## src/rtl/exp_align_if.sv

```systemverilog
// Operand/result handshake bundle for the FP-adder exponent-align front end.
// The slave side is the aligner. The master side is whoever feeds operands and accepts results.
interface exp_align_if #(
    parameter int EXP_W = 8,
    parameter int MAN_W = 23
);
    localparam int AW = MAN_W + 4;

    logic             in_valid;
    logic             in_ready;
    logic [EXP_W-1:0] in_exp_a;
    logic [MAN_W-1:0] in_man_a;
    logic [EXP_W-1:0] in_exp_b;
    logic [MAN_W-1:0] in_man_b;

    logic             out_valid;
    logic             out_ready;
    logic [EXP_W-1:0] out_exp_max;
    logic [EXP_W-1:0] out_diff;
    logic             out_swap;
    logic             out_eq;
    logic             out_special;
    logic [AW-1:0]    out_man_big;
    logic [AW-1:0]    out_man_sml;

    modport slave (
        input  in_valid, in_exp_a, in_man_a, in_exp_b, in_man_b,
        output in_ready,
        output out_valid, out_exp_max, out_diff, out_swap, out_eq, out_special,
        output out_man_big, out_man_sml,
        input  out_ready
    );

    modport master (
        output in_valid, in_exp_a, in_man_a, in_exp_b, in_man_b,
        input  in_ready,
        input  out_valid, out_exp_max, out_diff, out_swap, out_eq, out_special,
        input  out_man_big, out_man_sml,
        output out_ready
    );
endinterface

```

## src/rtl/exp_align_pipe.sv

```systemverilog
// Two-stage exponent compare / mantissa alignment front end for the FP adder.
// Stage 1 orders the operands by magnitude and computes the exponent difference.
// Stage 2 right-shifts the small mantissa by that difference, folding every lost bit into a sticky LSB.
module exp_align_pipe #(
    parameter int EXP_W = 8,
    parameter int MAN_W = 23
) (
    input  logic        clk,
    input  logic        rst_n,
    exp_align_if.slave  bus
);
    localparam int AW     = MAN_W + 4;
    localparam int STAGES = 2;

    typedef struct packed {
        logic [EXP_W-1:0] exp_max;
        logic [EXP_W-1:0] diff;
        logic             swap;
        logic             eq;
        logic             special;
        logic [AW-1:0]    man_big;
        logic [AW-1:0]    man_sml;
    } stage_t;

    // vld_pipe_q[0]: stage-1 register holds a pair, vld_pipe_q[1]: output register holds a result
    logic [STAGES-1:0] vld_pipe_q;
    stage_t            s1_q, s1_d;
    stage_t            s2_q, s2_d;
    logic              s1_load, s2_load;

    // A stage may load when it is empty or its content leaves this cycle
    assign s2_load      = !vld_pipe_q[1] | bus.out_ready;
    assign s1_load      = !vld_pipe_q[0] | s2_load;
    assign bus.in_ready = s1_load;

    // Stage 1: effective exponents, magnitude ordering and exponent difference
    logic             hid_a, hid_b;
    logic [EXP_W-1:0] eff_a, eff_b;
    logic [AW-1:0]    ext_a, ext_b;
    logic             swap;
    always_comb begin
        hid_a = |bus.in_exp_a;
        hid_b = |bus.in_exp_b;
        // Denormals share the alignment point of exponent 1
        eff_a = hid_a ? bus.in_exp_a : EXP_W'(1);
        eff_b = hid_b ? bus.in_exp_b : EXP_W'(1);
        ext_a = {hid_a, bus.in_man_a, 3'b000};
        ext_b = {hid_b, bus.in_man_b, 3'b000};
        // On equal exponents the larger {hidden,fraction} wins. Exact ties keep A as big.
        swap  = (eff_b > eff_a) | ((eff_a == eff_b) & (ext_b > ext_a));

        s1_d         = '0;
        s1_d.swap    = swap;
        s1_d.eq      = (eff_a == eff_b);
        s1_d.special = (&bus.in_exp_a) | (&bus.in_exp_b);
        s1_d.exp_max = swap ? eff_b : eff_a;
        s1_d.diff    = swap ? (eff_b - eff_a) : (eff_a - eff_b);
        s1_d.man_big = swap ? ext_b : ext_a;
        s1_d.man_sml = swap ? ext_a : ext_b;
    end

    // Stage 2: align the small mantissa with guard/round/sticky
    logic [AW-1:0] shifted, lost_mask;
    logic          sticky, too_far;
    always_comb begin
        s2_d      = s1_q;
        too_far   = (32'(s1_q.diff) >= 32'(AW));
        shifted   = s1_q.man_sml >> s1_q.diff;
        lost_mask = ~({AW{1'b1}} << s1_q.diff);
        sticky    = |(s1_q.man_sml & lost_mask);
        if (too_far)
            s2_d.man_sml = {{(AW-1){1'b0}}, |s1_q.man_sml};
        else
            s2_d.man_sml = {shifted[AW-1:1], shifted[0] | sticky};
    end

    // Valid shift chain and stage registers, advanced only where the downstream slot frees up
    always_ff @(posedge clk or negedge rst_n) begin
        if (!rst_n) begin
            vld_pipe_q <= '0;
            s1_q       <= '0;
            s2_q       <= '0;
        end else begin
            if (s1_load)
                vld_pipe_q[0] <= bus.in_valid;
            if (bus.in_valid & s1_load)
                s1_q <= s1_d;
            if (s2_load)
                vld_pipe_q[1] <= vld_pipe_q[0];
            if (vld_pipe_q[0] & s2_load)
                s2_q <= s2_d;
        end
    end

    assign bus.out_valid   = vld_pipe_q[1];
    assign bus.out_exp_max = s2_q.exp_max;
    assign bus.out_diff    = s2_q.diff;
    assign bus.out_swap    = s2_q.swap;
    assign bus.out_eq      = s2_q.eq;
    assign bus.out_special = s2_q.special;
    assign bus.out_man_big = s2_q.man_big;
    assign bus.out_man_sml = s2_q.man_sml;
endmodule

```

## src/flat_wrapper.sv

```systemverilog
// flat-port wrapper written by rule: the top's interface ports become plain ports
module exp_align_pipe_flat 
#(
    parameter int EXP_W = 8,
    parameter int MAN_W = 23
)
  (clk, rst_n, bus_in_valid, bus_in_exp_a, bus_in_man_a, bus_in_exp_b, bus_in_man_b, bus_in_ready, bus_out_valid, bus_out_exp_max, bus_out_diff, bus_out_swap, bus_out_eq, bus_out_special, bus_out_man_big, bus_out_man_sml, bus_out_ready);
  exp_align_if #(.EXP_W(EXP_W), .MAN_W(MAN_W)) bus_i ();
  input  logic clk;
  input  logic rst_n;
  input wire logic [$bits(bus_i.in_valid)-1:0] bus_in_valid;
  input wire logic [$bits(bus_i.in_exp_a)-1:0] bus_in_exp_a;
  input wire logic [$bits(bus_i.in_man_a)-1:0] bus_in_man_a;
  input wire logic [$bits(bus_i.in_exp_b)-1:0] bus_in_exp_b;
  input wire logic [$bits(bus_i.in_man_b)-1:0] bus_in_man_b;
  output wire logic [$bits(bus_i.in_ready)-1:0] bus_in_ready;
  output wire logic [$bits(bus_i.out_valid)-1:0] bus_out_valid;
  output wire logic [$bits(bus_i.out_exp_max)-1:0] bus_out_exp_max;
  output wire logic [$bits(bus_i.out_diff)-1:0] bus_out_diff;
  output wire logic [$bits(bus_i.out_swap)-1:0] bus_out_swap;
  output wire logic [$bits(bus_i.out_eq)-1:0] bus_out_eq;
  output wire logic [$bits(bus_i.out_special)-1:0] bus_out_special;
  output wire logic [$bits(bus_i.out_man_big)-1:0] bus_out_man_big;
  output wire logic [$bits(bus_i.out_man_sml)-1:0] bus_out_man_sml;
  input wire logic [$bits(bus_i.out_ready)-1:0] bus_out_ready;
  assign bus_i.in_valid = bus_in_valid;
  assign bus_i.in_exp_a = bus_in_exp_a;
  assign bus_i.in_man_a = bus_in_man_a;
  assign bus_i.in_exp_b = bus_in_exp_b;
  assign bus_i.in_man_b = bus_in_man_b;
  assign bus_in_ready = bus_i.in_ready;
  assign bus_out_valid = bus_i.out_valid;
  assign bus_out_exp_max = bus_i.out_exp_max;
  assign bus_out_diff = bus_i.out_diff;
  assign bus_out_swap = bus_i.out_swap;
  assign bus_out_eq = bus_i.out_eq;
  assign bus_out_special = bus_i.out_special;
  assign bus_out_man_big = bus_i.out_man_big;
  assign bus_out_man_sml = bus_i.out_man_sml;
  assign bus_i.out_ready = bus_out_ready;
  exp_align_pipe #(.EXP_W(EXP_W), .MAN_W(MAN_W)) u_core (.clk(clk), .rst_n(rst_n), .bus(bus_i));
endmodule
```

## config.mk

```make
export PLATFORM = asap7
export DESIGN_NAME = exp_align_pipe_flat
export DESIGN_NICKNAME = d
export VERILOG_FILES = /design/src/rtl/exp_align_if.sv /design/src/rtl/exp_align_pipe.sv /design/src/flat_wrapper.sv
export SDC_FILE = /design/constraint.sdc
export NUM_CORES = 1
export LEC_CHECK = 0
export BUFFER_PORTS_ARGS = -buffer_cell BUFx2_ASAP7_75t_R
export CAP_MARGIN = 20
export CORE_UTILIZATION = 55
export CORNER = TC
export CTS_CLUSTER_SIZE = 8
export DETAILED_ROUTE_END_ITERATION = 10
export HOLD_SLACK_MARGIN = 12.0
export PLACE_DENSITY_LB_ADDON = 0.15
export SLEW_MARGIN = 10
export SYNTH_ARGS = -nofsm -noshare
export SYNTH_HDL_FRONTEND = slang
export SYNTH_SLANG_ARGS = --single-unit
```

## constraint.sdc

```tcl
# times in ps, capacitances in fF
create_clock -name clk -period 540 [get_ports clk]
set_input_delay 54 -clock clk [delete_from_list [all_inputs] [get_ports clk]]
set_output_delay 54 -clock clk [all_outputs]
set_load 5 [all_outputs]
```

* Yosys cells after proc, flatten, opt, wreduce, memory -nomap -nowiden *
Cells that the tools add are included.

storage, ports and cells
  word-level logic and storage cells = 49
  input port bits = 66
  output and inout port bits = 75
  bits in registers = 148

cells by class
  shift-type cells = 2
  magnitude comparators = 3
  muxes and demuxes = 7
  $add $sub $neg = 2
  eq/ne operators = 1
  bitwise operators = 10
  reduce and logical (&&, ||, !) cells = 8

operator list
  kind                   number
  $mux 27                3
  $reduce_or 27->1       2
  $mux 8                 4
  $and 27x27->27         1
  $gt 27x27->1           1
  $not 27->27            1
  $shl 27x8->27 const A  1
  $shr 27x8->27          1
  $reduce_and 8->1       2
  $reduce_or 8->1        2
  $sub 8x8->8            2
  $eq 8x8->1             1
  $ge 8x5->1 const B     1
  $gt 8x8->1             1
  $or 1x1->1             5
  $and 1x1->1            3
  $logic_not 1->1        2

* Depth between registers and ports, before layout *
Gate-level depths: netlist of run 1.

  depth after elaboration = 6
  depth in mapped cells = 14
  depth with buffers taken out = 11

* Least setup slack after synthesis of run 1 *
Ideal clock, no wire load.

  path type = input-to-reg
  start = input bus_in_exp_a[2]
  end = register u_core.s1_q[62] (netlist name)
  path buffers = 3
  stages on the path = 14
  slack = 73.8 ps
  setup time = 21.7 ps
  data required time = 518.3 ps
  arrival time = 444.4 ps
  cells stage by stage = BUFx2 -> OR4x1 -> OAI21x1 -> AND2x2 -> FAx1 -> MAJx2 -> AOI221x1 -> OR3x1 -> MAJx2 -> AO21x1 -> BUFx2 -> BUFx2 -> AO22x1 -> AND4x2

between the ends
  longest elaborated chain between the ends = 6
  elaborated cells between the ends (all ways) = 10
  classes of those cells = add/sub (2); order compare (2); eq/ne (1); mux (2); bitwise (2); reduce/logical (1)

RTL lines
  element                                                               RTL line              source
  from (decl)                                                           flat_wrapper.sv:12    input wire logic [$bits(bus_i.in_exp_a)-1:0] bus_in_exp_a;
  parallel branches: the longest is 5 deep, another holds $gt 27x27->1  --
  $mux 8 (*)                                                            exp_align_pipe.sv:57  s1_d.diff = swap ? (eff_b - eff_a) : (eff_a - eff_b);
  to (signal assigned)                                                  exp_align_pipe.sv:81  s1_q <= '0;
  to (signal assigned)                                                  exp_align_pipe.sv:87  s1_q <= s1_d;
  to (decl)                                                             exp_align_pipe.sv:27  stage_t s1_q, s1_d;

Every way passes the cells marked *.
A chain may end at the register's enable or synchronous reset.

* Final worst setup path of run 1 *
  start = input bus_in_exp_a[3]
  end = register u_core.s1_q[45] (netlist name)

between the ends
  longest elaborated chain between the ends = 6
  elaborated cells between the ends (all ways) = 8
  classes of those cells = order compare (2); eq/ne (1); mux (2); bitwise (2); reduce/logical (1)

RTL lines
  element                                                               RTL line              source
  parallel branches: the longest is 4 deep, another holds $gt 27x27->1  --
  $or 1x1->1 (*)                                                        exp_align_pipe.sv:50  swap = (eff_b > eff_a) | ((eff_a == eff_b) & (ext_b > ext_a));
  $mux 27 (*)                                                           exp_align_pipe.sv:58  s1_d.man_big = swap ? ext_b : ext_a;

Marked as above.

==> impl_metrics.json, run 1 <==
{
  "slowest_stage": "AO21x2",
  "nFillCells": 1531,
  "place_ws_ps": 28.2,
  "grt-ovfl-total": 0,
  "ff_latch_area_sq_um": 52.7,
  "hold_viol": 0,
  "crit_chain": "BUFx2 -> BUFx2 -> OR4x1 -> OAI21x1 -> AND2x2 -> FAx1 -> MAJx2 -> AOI221x1 -> OR3x1 -> MAJx2 -> AO21x2 -> BUFx3 -> AND3x1 -> OA31x2 -> BUFx2",
  "async_flop_share_pct": 100,
  "io_pins": 141,
  "cap_violations": 0,
  "crit_arrival_ps": 522,
  "grt_pass1_vias": 10500,
  "avgSynthCellArea_sq_um": 0.132,
  "drtPass1Iterations": 4,
  "yosysUniqueCellTypes": 40,
  "cts_tree": "built",
  "hold_class": "in2reg",
  "dp_hpwl_um": 2780,
  "m2_usage_pct": 33.0,
  "drt_iter0_markers": 436,
  "grt_max_degree": 87,
  "cts_inserted_buffers": 17,
  "dpl.cell_count": 1497,
  "drc": 0,
  "viasPerCell": 7.89,
  "initial_core_util_pct": 56.2,
  "clock_latency_ps": 86,
  "cts_max_path_buffers": 2,
  "num-nets-final": 1504,
  "die_y_um": 18.8,
  "post_cts_resized": 0,
  "powerDensity_nw_per_um2": 6550,
  "required_ps": 602,
  "syn_area_sq_um": 155,
  "gp_congestion": 0.569,
  "synthToLayoutAreaGrowth_pct": 14.9,
  "multi_input_area_sq_um": 88.5,
  "ctsHtreeMaxLevel": 4,
  "die_x_um": 18.8,
  "core_area_sq_um": 276,
  "syn_inst": 1173,
  "cts.sinks": 139,
  "dr_total_vias": 12400,
  "drive_above_1_share_pct": 41.0,
  "endpoint_kind": "register",
  "leakagePower_nw": 126,
  "tightest_slew_ps": 227,
  "clk_pin_slew_worst_paths_ps": 16,
  "crit_fanout": 24,
  "wl_um": 3760,
  "synth-seq-cells": 139,
  "stdcell_area_sq_um": 178,
  "slew-limit-headroom_pct": 29.0,
  "grt_use_total_pct": 12.7,
  "grt_pass1_wl_um": 5650,
  "min_period_ps": 461,
  "dieArea_sq_um": 353,
  "yosysWarnings": 1,
  "cts_root_buf": "BUFx4",
  "ir_drop_mv": 2.71,
  "place_area_sq_um": 170,
  "fin_ws_ps": 79.4,
  "gr-max-usage-layer": "M2",
  "p_total_w": 0.00117,
  "slew_viol_final": 0,
  "crit_family": "simple AND/OR/NAND/NOR gates",
  "synth_flop_cell": "DFFASRHQNx1",
  "path_class": "in2reg",
  "ys_seq_area_share_pct": 34.0,
  "clock.fmax_mhz": 2170,
  "max_stage_delay_ps": 58,
  "rows": 61,
  "tns_ps": 0,
  "final_cell_count_no_fill": 1571,
  "status": "complete, no violations",
  "m4_usage_pct": 3.47,
  "start_kind": "input pin",
  "cp.buffers_inverters": 4,
  "path_common_cell": "BUFx2",
  "numPortBuffers": 137,
  "timing.final.crit_share_pct": 85.3,
  "setup_violations": 0,
  "rsz0062_at_grt": "no",
  "finalClockSkew_ps": 5.92,
  "diodes": 0,
  "ant_nets": 0,
  "post_drt_wl_per_cell_um": 2.40,
  "m3_usage_pct": 23.3
}
timing repair:
action                    in CTS  in global routing
setup buffers                  0                  0
hold buffers                  16                 26
hold endpoints to repair      43                 41
layout by cell type (no fill, tap or decap), types with 11 or more instances in the layout:
cell type | Yosys | layout
AND2x2 | 37 | 37
AND3x1 | 86 | 86
AND4x1 | 16 | 16
AO21x1 | 78 | 77
AO221x1 | 12 | 12
AO22x1 | 16 | 16
AO32x1 | 16 | 16
AOI21x1 | 11 | 11
AOI22x1 | 12 | 12
BUFx10 | 0 | 16
BUFx2 | 84 | 178
BUFx3 | 14 | 16
DFFASRHQNx1 | 139 | 139
INVx1 | 145 | 145
MAJx2 | 12 | 12
NAND2x1 | 112 | 112
OA211x2 | 68 | 68
OA21x2 | 137 | 137
OA31x2 | 57 | 57
OR2x2 | 14 | 14
OR3x1 | 28 | 28
TIEHIx1 | 1 | 139
XNOR2x2 | 20 | 20
layout make-up:
cell class	count	area share, %
clock inverters	14	1.01
repair buffers	203	8.78
multi-input cells	788	49.6
inverters	145	3.56
tie cells	142	3.48
flip-flops and latches	139	29.6
clock buffers	18	1.99
well taps	122	2.00
per-stage QoR:
stage	hold WS, ps	util [%]
after global placement	60.2	61.6
after detailed placement	62.3	61.6
after CTS	12.3	64.0
final	16.8	64.7
after global routing	12.0	64.7
after floorplan	32.8	-
sequential cells by signal (all words and copies together), names as in the netlist:
register / cells
u_core.bus.out_diff: 8
u_core.bus.out_eq: 1
u_core.bus.out_exp_max: 8
u_core.bus.out_man_big: 24
u_core.bus.out_man_sml: 27
u_core.bus.out_special: 1
u_core.bus.out_swap: 1
u_core.s1_q: 67
u_core.vld_pipe_q: 2
cell usage after synthesis (all sizes together) (2+ instances only):
cell	instances	share of area, %
OR4	5	0.33
AO221	12	1.1
INV	145	4.1
AOI211	5	0.56
OA211	68	5.1
OA31	57	8.0
AOI22	12	1.1
OA22	7	0.66
AO211	2	0.30
OAI21	9	0.68
AND5	6	0.45
AO21	78	4.4
AND3	86	4.9
AOI21	11	0.83
XNOR2	21	2.2
AND2	37	2.1
AO31	2	0.30
AOI221	3	0.39
OA21	137	9.0
NAND2	112	6.3
DFFASRHQN	139	34
AO22	16	1.4
OR3	28	1.6
FA	2	0.26
NOR2	8	0.45
NOR3	2	0.21
AND4	17	1.1
BUF	99	4.8
MAJ	12	1.0
AO32	16	1.2
OR2	14	0.79
layer usage:
layer,vias up,share of wire [%],wire length (um)
M1,4522,-,-
M2,6766,38,1440
M3,1008,46,1740
M4,97,13,478
M5,2,2.6,98
M6,2,0,0
M7,-,0,0
path summary, 6_finish.rpt:
path,start,end,slack (ps),cells past startpoint
max in group asynchronous,rst_n,u_core.s1_q[14],341,4
hold reg to reg,u_core.s1_q[56],u_core.s1_q[56],62,1
setup reg to reg,u_core.s1_q[58],u_core.bus.out_man_sml[1],93,9
min in group asynchronous,rst_n,u_core.s1_q[9],24,3
hold / removal,bus_in_man_b[15],u_core.s1_q[18],17,3
setup / recovery,bus_in_exp_a[3],u_core.s1_q[45],79,15
worst register-to-register path, stage by stage (launching register included):
cell and delay [ps]:
DFFASRHQNx1 56, BUFx3 47, INVx1 90, OA211x2 80, OA21x2 29, AND2x2 22, AO21x1 25, AO22x1 32
AO221x1 36, OA21x2 21
power by group:
group          switching, W  internal [W]  leakage, nW
sequential        0.0000454      0.000334         25.3
clock              0.000139      0.000150         6.94
combinational      0.000274      0.000225         94.0
cell families (layout without fill, tap and decap cells):
family,Yosys count,in the layout,synth area share (%)
fa+ha+maj,14,14,1.28
simple gates,317,317,18.4
flops,139,139,34.0
compound gates,435,435,35.1
buf+inv,244,380,8.92
other cells,2,142,0.0564
xor+xnor,22,22,2.28
(Power assumes the default switching activity.)
==> run 2, diff against run 1 <==
--- a/config.mk
+++ b/config.mk
@@ -7,10 +7,13 @@
 export LEC_CHECK = 0
 export BUFFER_PORTS_ARGS = -buffer_cell BUFx2_ASAP7_75t_R
 export CAP_MARGIN = 20
-export CORE_UTILIZATION = 55
+export CELL_PAD_IN_SITES_DETAIL_PLACEMENT = 0
+export CELL_PAD_IN_SITES_GLOBAL_PLACEMENT = 2
+export CORE_UTILIZATION = 40
 export CORNER = TC
 export CTS_CLUSTER_SIZE = 8
 export DETAILED_ROUTE_END_ITERATION = 10
+export GPL_TIMING_DRIVEN = 0
 export HOLD_SLACK_MARGIN = 12.0
 export PLACE_DENSITY_LB_ADDON = 0.15
 export SLEW_MARGIN = 10
==> impl_metrics.json, run 2 (synthesis gave the netlist of run 1 again) <==
{
  "leakagePower_nw": 131,
  "num-nets-final": 1558,
  "drt_iter0_markers": 238,
  "ctsHtreeMaxLevel": 4,
  "cts.sinks": 139,
  "endpoint_kind": "register",
  "rsz0062_at_grt": "no",
  "slew_viol_final": 0,
  "place_area_sq_um": 176,
  "grt-ovfl-total": 0,
  "grt_max_degree": 52,
  "dieArea_sq_um": 470,
  "slowest_stage": "OR4x1",
  "crit_family": "simple AND/OR/NAND/NOR gates",
  "path_class": "in2reg",
  "tightest_slew_ps": 177,
  "hold_class": "in2reg",
  "clk_pin_slew_worst_paths_ps": 16,
  "post_drt_wl_per_cell_um": 2.83,
  "dr_total_vias": 12800,
  "tns_ps": 0,
  "cts_root_buf": "BUFx4",
  "final_common_cell": "BUFx2",
  "ant_nets": 0,
  "max_stage_delay_ps": 59,
  "reg2reg_depth": 9,
  "core_area_sq_um": 382,
  "viasPerCell": 7.77,
  "stdcell_area_sq_um": 183,
  "reg2reg_from": "u_core.s1_q[63]",
  "io_pins": 141,
  "grt_pass1_wl_um": 6750,
  "cts_setup_buffers": 0,
  "nFillCells": 2207,
  "clock.fmax_mhz": 2180,
  "cts_max_path_buffers": 2,
  "diodes": 0,
  "wl_m2_um": 2000,
  "dr_wl_m3_um": 2080,
  "final_cell_count_no_fill": 1646,
  "slew-limit-headroom_pct": 44.6,
  "drc": 0,
  "multi_input_area_sq_um": 88.5,
  "cts_inserted_buffers": 17,
  "powerDensity_nw_per_um2": 6550,
  "place_ws_ps": 16.4,
  "cts_tree": "built",
  "status": "complete, no violations",
  "cp.depth": 16,
  "ir_drop_mv": 2.17,
  "hold_depth": 3,
  "dp_hpwl_um": 3730,
  "min_to": "u_core.s1_q[37]",
  "crit_fanout": 10,
  "largest_reg_flops": 67,
  "final_cell_mix": "BUFx2, INVx1, DFFASRHQNx1, TIEHIx1, OA21x2",
  "ff_latch_area_sq_um": 52.7,
  "wl_m4_um": 450,
  "numPortBuffers": 130,
  "timing.final.crit_share_pct": 85.0,
  "cap_violations": 0,
  "wl_um": 4650,
  "path_common_cell": "BUFx2",
  "finalClockSkew_ps": 4.94,
  "gp_congestion": 0.619,
  "fin_util_pct": 47.9,
  "rows": 72,
  "drive_above_1_share_pct": 43.0,
  "grt_use_total_pct": 11.7,
  "initial_core_util_pct": 40.6,
  "die_x_um": 21.7,
  "reg2reg_slack_ps": 154,
  "hold_viol": 0,
  "clock_latency_ps": 85,
  "synthToLayoutAreaGrowth_pct": 18.0,
  "crit_arrival_ps": 522,
  "r2r_end": "u_core.bus.out_man_sml[6]",
  "fin_ws_ps": 81.2,
  "min_period_ps": 459,
  "setup_violations": 0,
  "crit_chain": "BUFx2 -> BUFx2 -> OR4x1 -> OAI21x1 -> AND2x2 -> FAx1 -> MAJx2 -> AOI221x1 -> OR3x1 -> MAJx2 -> AO21x1 -> BUFx2 -> BUFx2 -> AND3x1 -> OA31x2 -> BUFx2",
  "regMostFlops": "u_core.s1_q",
  "drtPass1Iterations": 4,
  "start_kind": "input pin",
  "die_y_um": 21.7,
  "grt_pass1_vias": 11000,
  "cp.buffers_inverters": 5,
  "min-delay-start": "bus_in_man_b[7]",
  "required_ps": 603,
  "dpl.cell_count": 1589
}
run 2: worst max-delay path by stage:
stage	start	end
5_1_grt	bus_in_exp_a[6]	u_core.s1_q[70]
3_5_place_dp	bus_in_exp_a[1]	u_core.s1_q[62]
2_1_floorplan	bus_in_exp_a[2]	u_core.s1_q[62]
6_report	bus_in_exp_a[6]	u_core.s1_q[71]
3_3_place_gp	bus_in_exp_a[1]	u_core.s1_q[62]
4_1_cts	bus_in_exp_b[5]	u_core.s1_q[70]
run 2: cell type report:
cell class | instances | area share [%]
Clock inverter | 11 | 0.797
Clock buffer | 20 | 2.10
Inverter | 145 | 3.47
Timing Repair Buffer | 158 | 6.71
Buffer | 99 | 4.10
Multi-Input combinational cell | 788 | 48.3
Sequential cell | 139 | 28.8
Tap cell | 144 | 2.29
Tie cell | 142 | 3.39
run 2: layer usage:
metal  global-route usage, %  vias up
M2                      29.7     7249
M4                      3.51      110
M5                      2.51        2
M7                         0        -
M6                         0        0
M1                         -     4630
M3                      21.6      793
run 2: timing repair:
item | in CTS | in global routing
hold buffers | 17 | 9
endpoints found under the hold margin | 53 | 10
resized for setup | 0 | 0
run 2: worst register-to-register path: stages, from the launching register on:
cell	delay, ps
DFFASRHQNx1	54
BUFx2	36
AND2x2	31
BUFx2	32
BUFx2	40
BUFx2	44
AND3x1	39
AO22x1	32
AO221x1	36
OA21x2	23
run 2: stage by stage:
| step | hold WS (ps) | total power, W |
|---|---|---|
| 6_report | 15.7 | 0.00120 |
| 5_1_grt | 12.0 | 0.00124 |
| 4_1_cts | 12.2 | 0.00120 |
| 3_5_place_dp | 61.6 | 0.000906 |
| 3_3_place_gp | 61.3 | 0.000904 |
| 2_1_floorplan | 32.8 | 0.000784 |
run 2: power by group:
| group | switching [W] | internal [W] | leakage [nW] |
|---|---|---|---|
| registers | 0.0000390 | 0.000334 | 25.3 |
| logic | 0.000296 | 0.000236 | 99.1 |
| clock network | 0.000136 | 0.000158 | 6.95 |
==> run 3, diff against run 2 <==
--- a/config.mk
+++ b/config.mk
@@ -9,7 +9,7 @@
 export CAP_MARGIN = 20
 export CELL_PAD_IN_SITES_DETAIL_PLACEMENT = 0
 export CELL_PAD_IN_SITES_GLOBAL_PLACEMENT = 2
-export CORE_UTILIZATION = 40
+export CORE_UTILIZATION = 36
 export CORNER = TC
 export CTS_CLUSTER_SIZE = 8
 export DETAILED_ROUTE_END_ITERATION = 10
==> constraint.sdc (replaced) <==
# times in ps, capacitances in fF
create_clock -name clk -period 420 [get_ports clk]
set_input_delay 42 -clock clk [delete_from_list [all_inputs] [get_ports clk]]
set_output_delay 42 -clock clk [all_outputs]
set_load 5 [all_outputs]
==> impl_metrics.json, run 3 (synthesis gave the netlist of run 1 again) <==
{
  "status": "complete, no violations",
  "clock_latency_ps": 90,
  "wl_um": 4900,
  "ir_drop_mv": 2.86,
  "ff_latch_area_sq_um": 52.7,
  "stdcell_area_sq_um": 190,
  "crit_arrival_ps": 475,
  "start_kind": "input pin",
  "drive_above_1_share_pct": 45.7,
  "dieArea_sq_um": 518,
  "cap_violations": 0,
  "synthToLayoutAreaGrowth_pct": 22.2,
  "pwr-share-seq_pct": 30.8,
  "drc": 0,
  "place_ws_ps": -60.2,
  "viasPerCell": 7.60,
  "post_drt_wl_per_cell_um": 2.83,
  "clk_pin_slew_worst_paths_ps": 16,
  "grt_pass1_vias": 11400,
  "ctsHtreeMaxLevel": 4,
  "die_x_um": 22.8,
  "core_area_sq_um": 424,
  "nFillCells": 2335,
  "hold_class": "in2reg",
  "grt_max_degree": 60,
  "io_pins": 141,
  "slew-limit-headroom_pct": 40.6,
  "dr_wl_m3_um": 2260,
  "min_period_ps": 414,
  "final_cell_count_no_fill": 1727,
  "p_clk_share_pct": 23.6,
  "rows": 76,
  "cts_max_path_buffers": 2,
  "reg2reg_depth": 11,
  "leakagePower_nw": 139,
  "rsz0062_at_grt": "no",
  "gp_congestion": 0.596,
  "fin_ws_ps": 6.06,
  "switchingPower_w": 0.000594,
  "dpl.cell_count": 1597,
  "diodes": 0,
  "min-delay-start": "bus_in_exp_a[6]",
  "dp_hpwl_um": 3900,
  "slowest_stage": "OR4x1",
  "ant_nets": 0,
  "wl_m4_um": 401,
  "grt_use_total_pct": 11.3,
  "min_to": "u_core.s1_q[71]",
  "tightest_slew_ps": 190,
  "numPortBuffers": 130,
  "largest_reg_flops": 67,
  "tns_ps": 0,
  "die_y_um": 22.8,
  "grt_pass1_wl_um": 7050,
  "clock.fmax_mhz": 2420,
  "comb_power_share_pct": 45.6,
  "initial_core_util_pct": 36.5,
  "drt_iter0_markers": 260,
  "reg2reg_from": "u_core.s1_q[63]",
  "regMostFlops": "u_core.s1_q",
  "dr_total_vias": 13100,
  "hold_depth": 4,
  "crit_chain": "BUFx2 -> BUFx2 -> OR4x1 -> OAI21x1 -> AND2x4 -> FAx1 -> MAJx2 -> AOI221x1 -> OR3x1 -> MAJx2 -> AO21x1 -> BUFx6f -> BUFx3 -> AND3x1 -> OA31x2",
  "path_class": "in2reg",
  "max_stage_delay_ps": 54,
  "num-nets-final": 1633,
  "final_cell_mix": "BUFx2, INVx1, DFFASRHQNx1, TIEHIx1, OA21x2",
  "crit_fanout": 10,
  "grt-ovfl-total": 0,
  "hold_viol": 0,
  "powerDensity_nw_per_um2": 8230,
  "cts_tree": "built",
  "slew_viol_final": 0,
  "setup_violations": 0,
  "endpoint_kind": "register",
  "required_ps": 481,
  "final_common_cell": "BUFx2",
  "p_int_w": 0.000966,
  "drtPass1Iterations": 4,
  "swShare_pct": 38.1,
  "timing.final.crit_share_pct": 98.6,
  "multi_input_area_sq_um": 88.5,
  "wl_m2_um": 2130,
  "reg2reg_slack_ps": 29,
  "finalClockSkew_ps": 9.50,
  "cts_root_buf": "BUFx4",
  "place_area_sq_um": 177,
  "cts.sinks": 139,
  "cts_inserted_buffers": 17,
  "r2r_end": "u_core.bus.out_man_sml[0]"
}
==> run 3: worst max-delay path by stage <==
| stage | from | endpoint | slack (ps) | cells after the start |
|---|---|---|---|---|
| 5_1_grt | bus_in_exp_a[1] | u_core.s1_q[50] | 5 | 16 |
| 4_1_cts | bus_in_exp_b[4] | u_core.s1_q[47] | 4 | 15 |
| 2_1_floorplan | bus_in_exp_b[4] | u_core.s1_q[58] | -10 | 14 |
| 3_3_place_gp | bus_in_exp_a[7] | u_core.s1_q[13] | -62 | 14 |
| 3_5_place_dp | bus_in_exp_a[7] | u_core.s1_q[13] | -60 | 14 |
| 6_report | bus_in_exp_a[1] | u_core.s1_q[13] | 6 | 15 |
==> run 3: layer usage <==
layer | vias up | GRT usage (%) | part of all wire, %
M7 | - | 0 | 0
M6 | 0 | 0 | 0
M5 | 0 | 1.91 | 2.0
M4 | 105 | 3.01 | 8.2
M3 | 723 | 21.7 | 46
M2 | 7518 | 28.9 | 44
M1 | 4778 | - | -
==> run 3: critical path: cells and delay by family <==
family / cells / cell delay, ps
AND/OR/NAND/NOR: 4 / 137
AO/OA/AOI/OAI: 4 / 97
adder cells (fa/ha/maj): 3 / 90
buffers and inverters: 4 / 100
==> run 3: area by class of cell <==
| type | instances | area share, % |
|---|---|---|
| sequential | 139 | 27.8 |
| clock inverter | 5 | 0.231 |
| multi-input combinational | 788 | 46.7 |
| buffer | 99 | 4.65 |
| clock buffer | 24 | 2.28 |
| timing repair buffer | 233 | 9.38 |
| tie | 142 | 3.28 |
| inverter | 145 | 3.35 |
| tap | 152 | 2.34 |
==> run 3: through the flow <==
stage	hold slack, ps	utilization (%)	total power (W)
after floorplan	20.8	-	0.00102
after global placement	60.6	41.6	0.00117
after detailed placement	57.0	41.8	0.00118
after CTS	13.0	44.4	0.00156
after global routing	12.8	44.7	0.00161
final	18.7	44.7	0.00156
==> run 3: power groups by stage <==
| stage | clock (W) | combinational, W | sequential (W) |
|---|---|---|---|
| after floorplan | 0 | 0.000540 | 0.000476 |
| after global placement | 0 | 0.000684 | 0.000488 |
| after detailed placement | 0 | 0.000688 | 0.000487 |
| after CTS | 0.000373 | 0.000709 | 0.000480 |
| after global routing | 0.000386 | 0.000743 | 0.000484 |
| final | 0.000369 | 0.000711 | 0.000480 |
==> run 3: repair_timing <==
action	CTS	global route
hold endpoints to repair	92	9
hold buffers	88	11
endpoints found under the setup margin	0	24
setup buffers	0	2
gates resized for setup	0	2
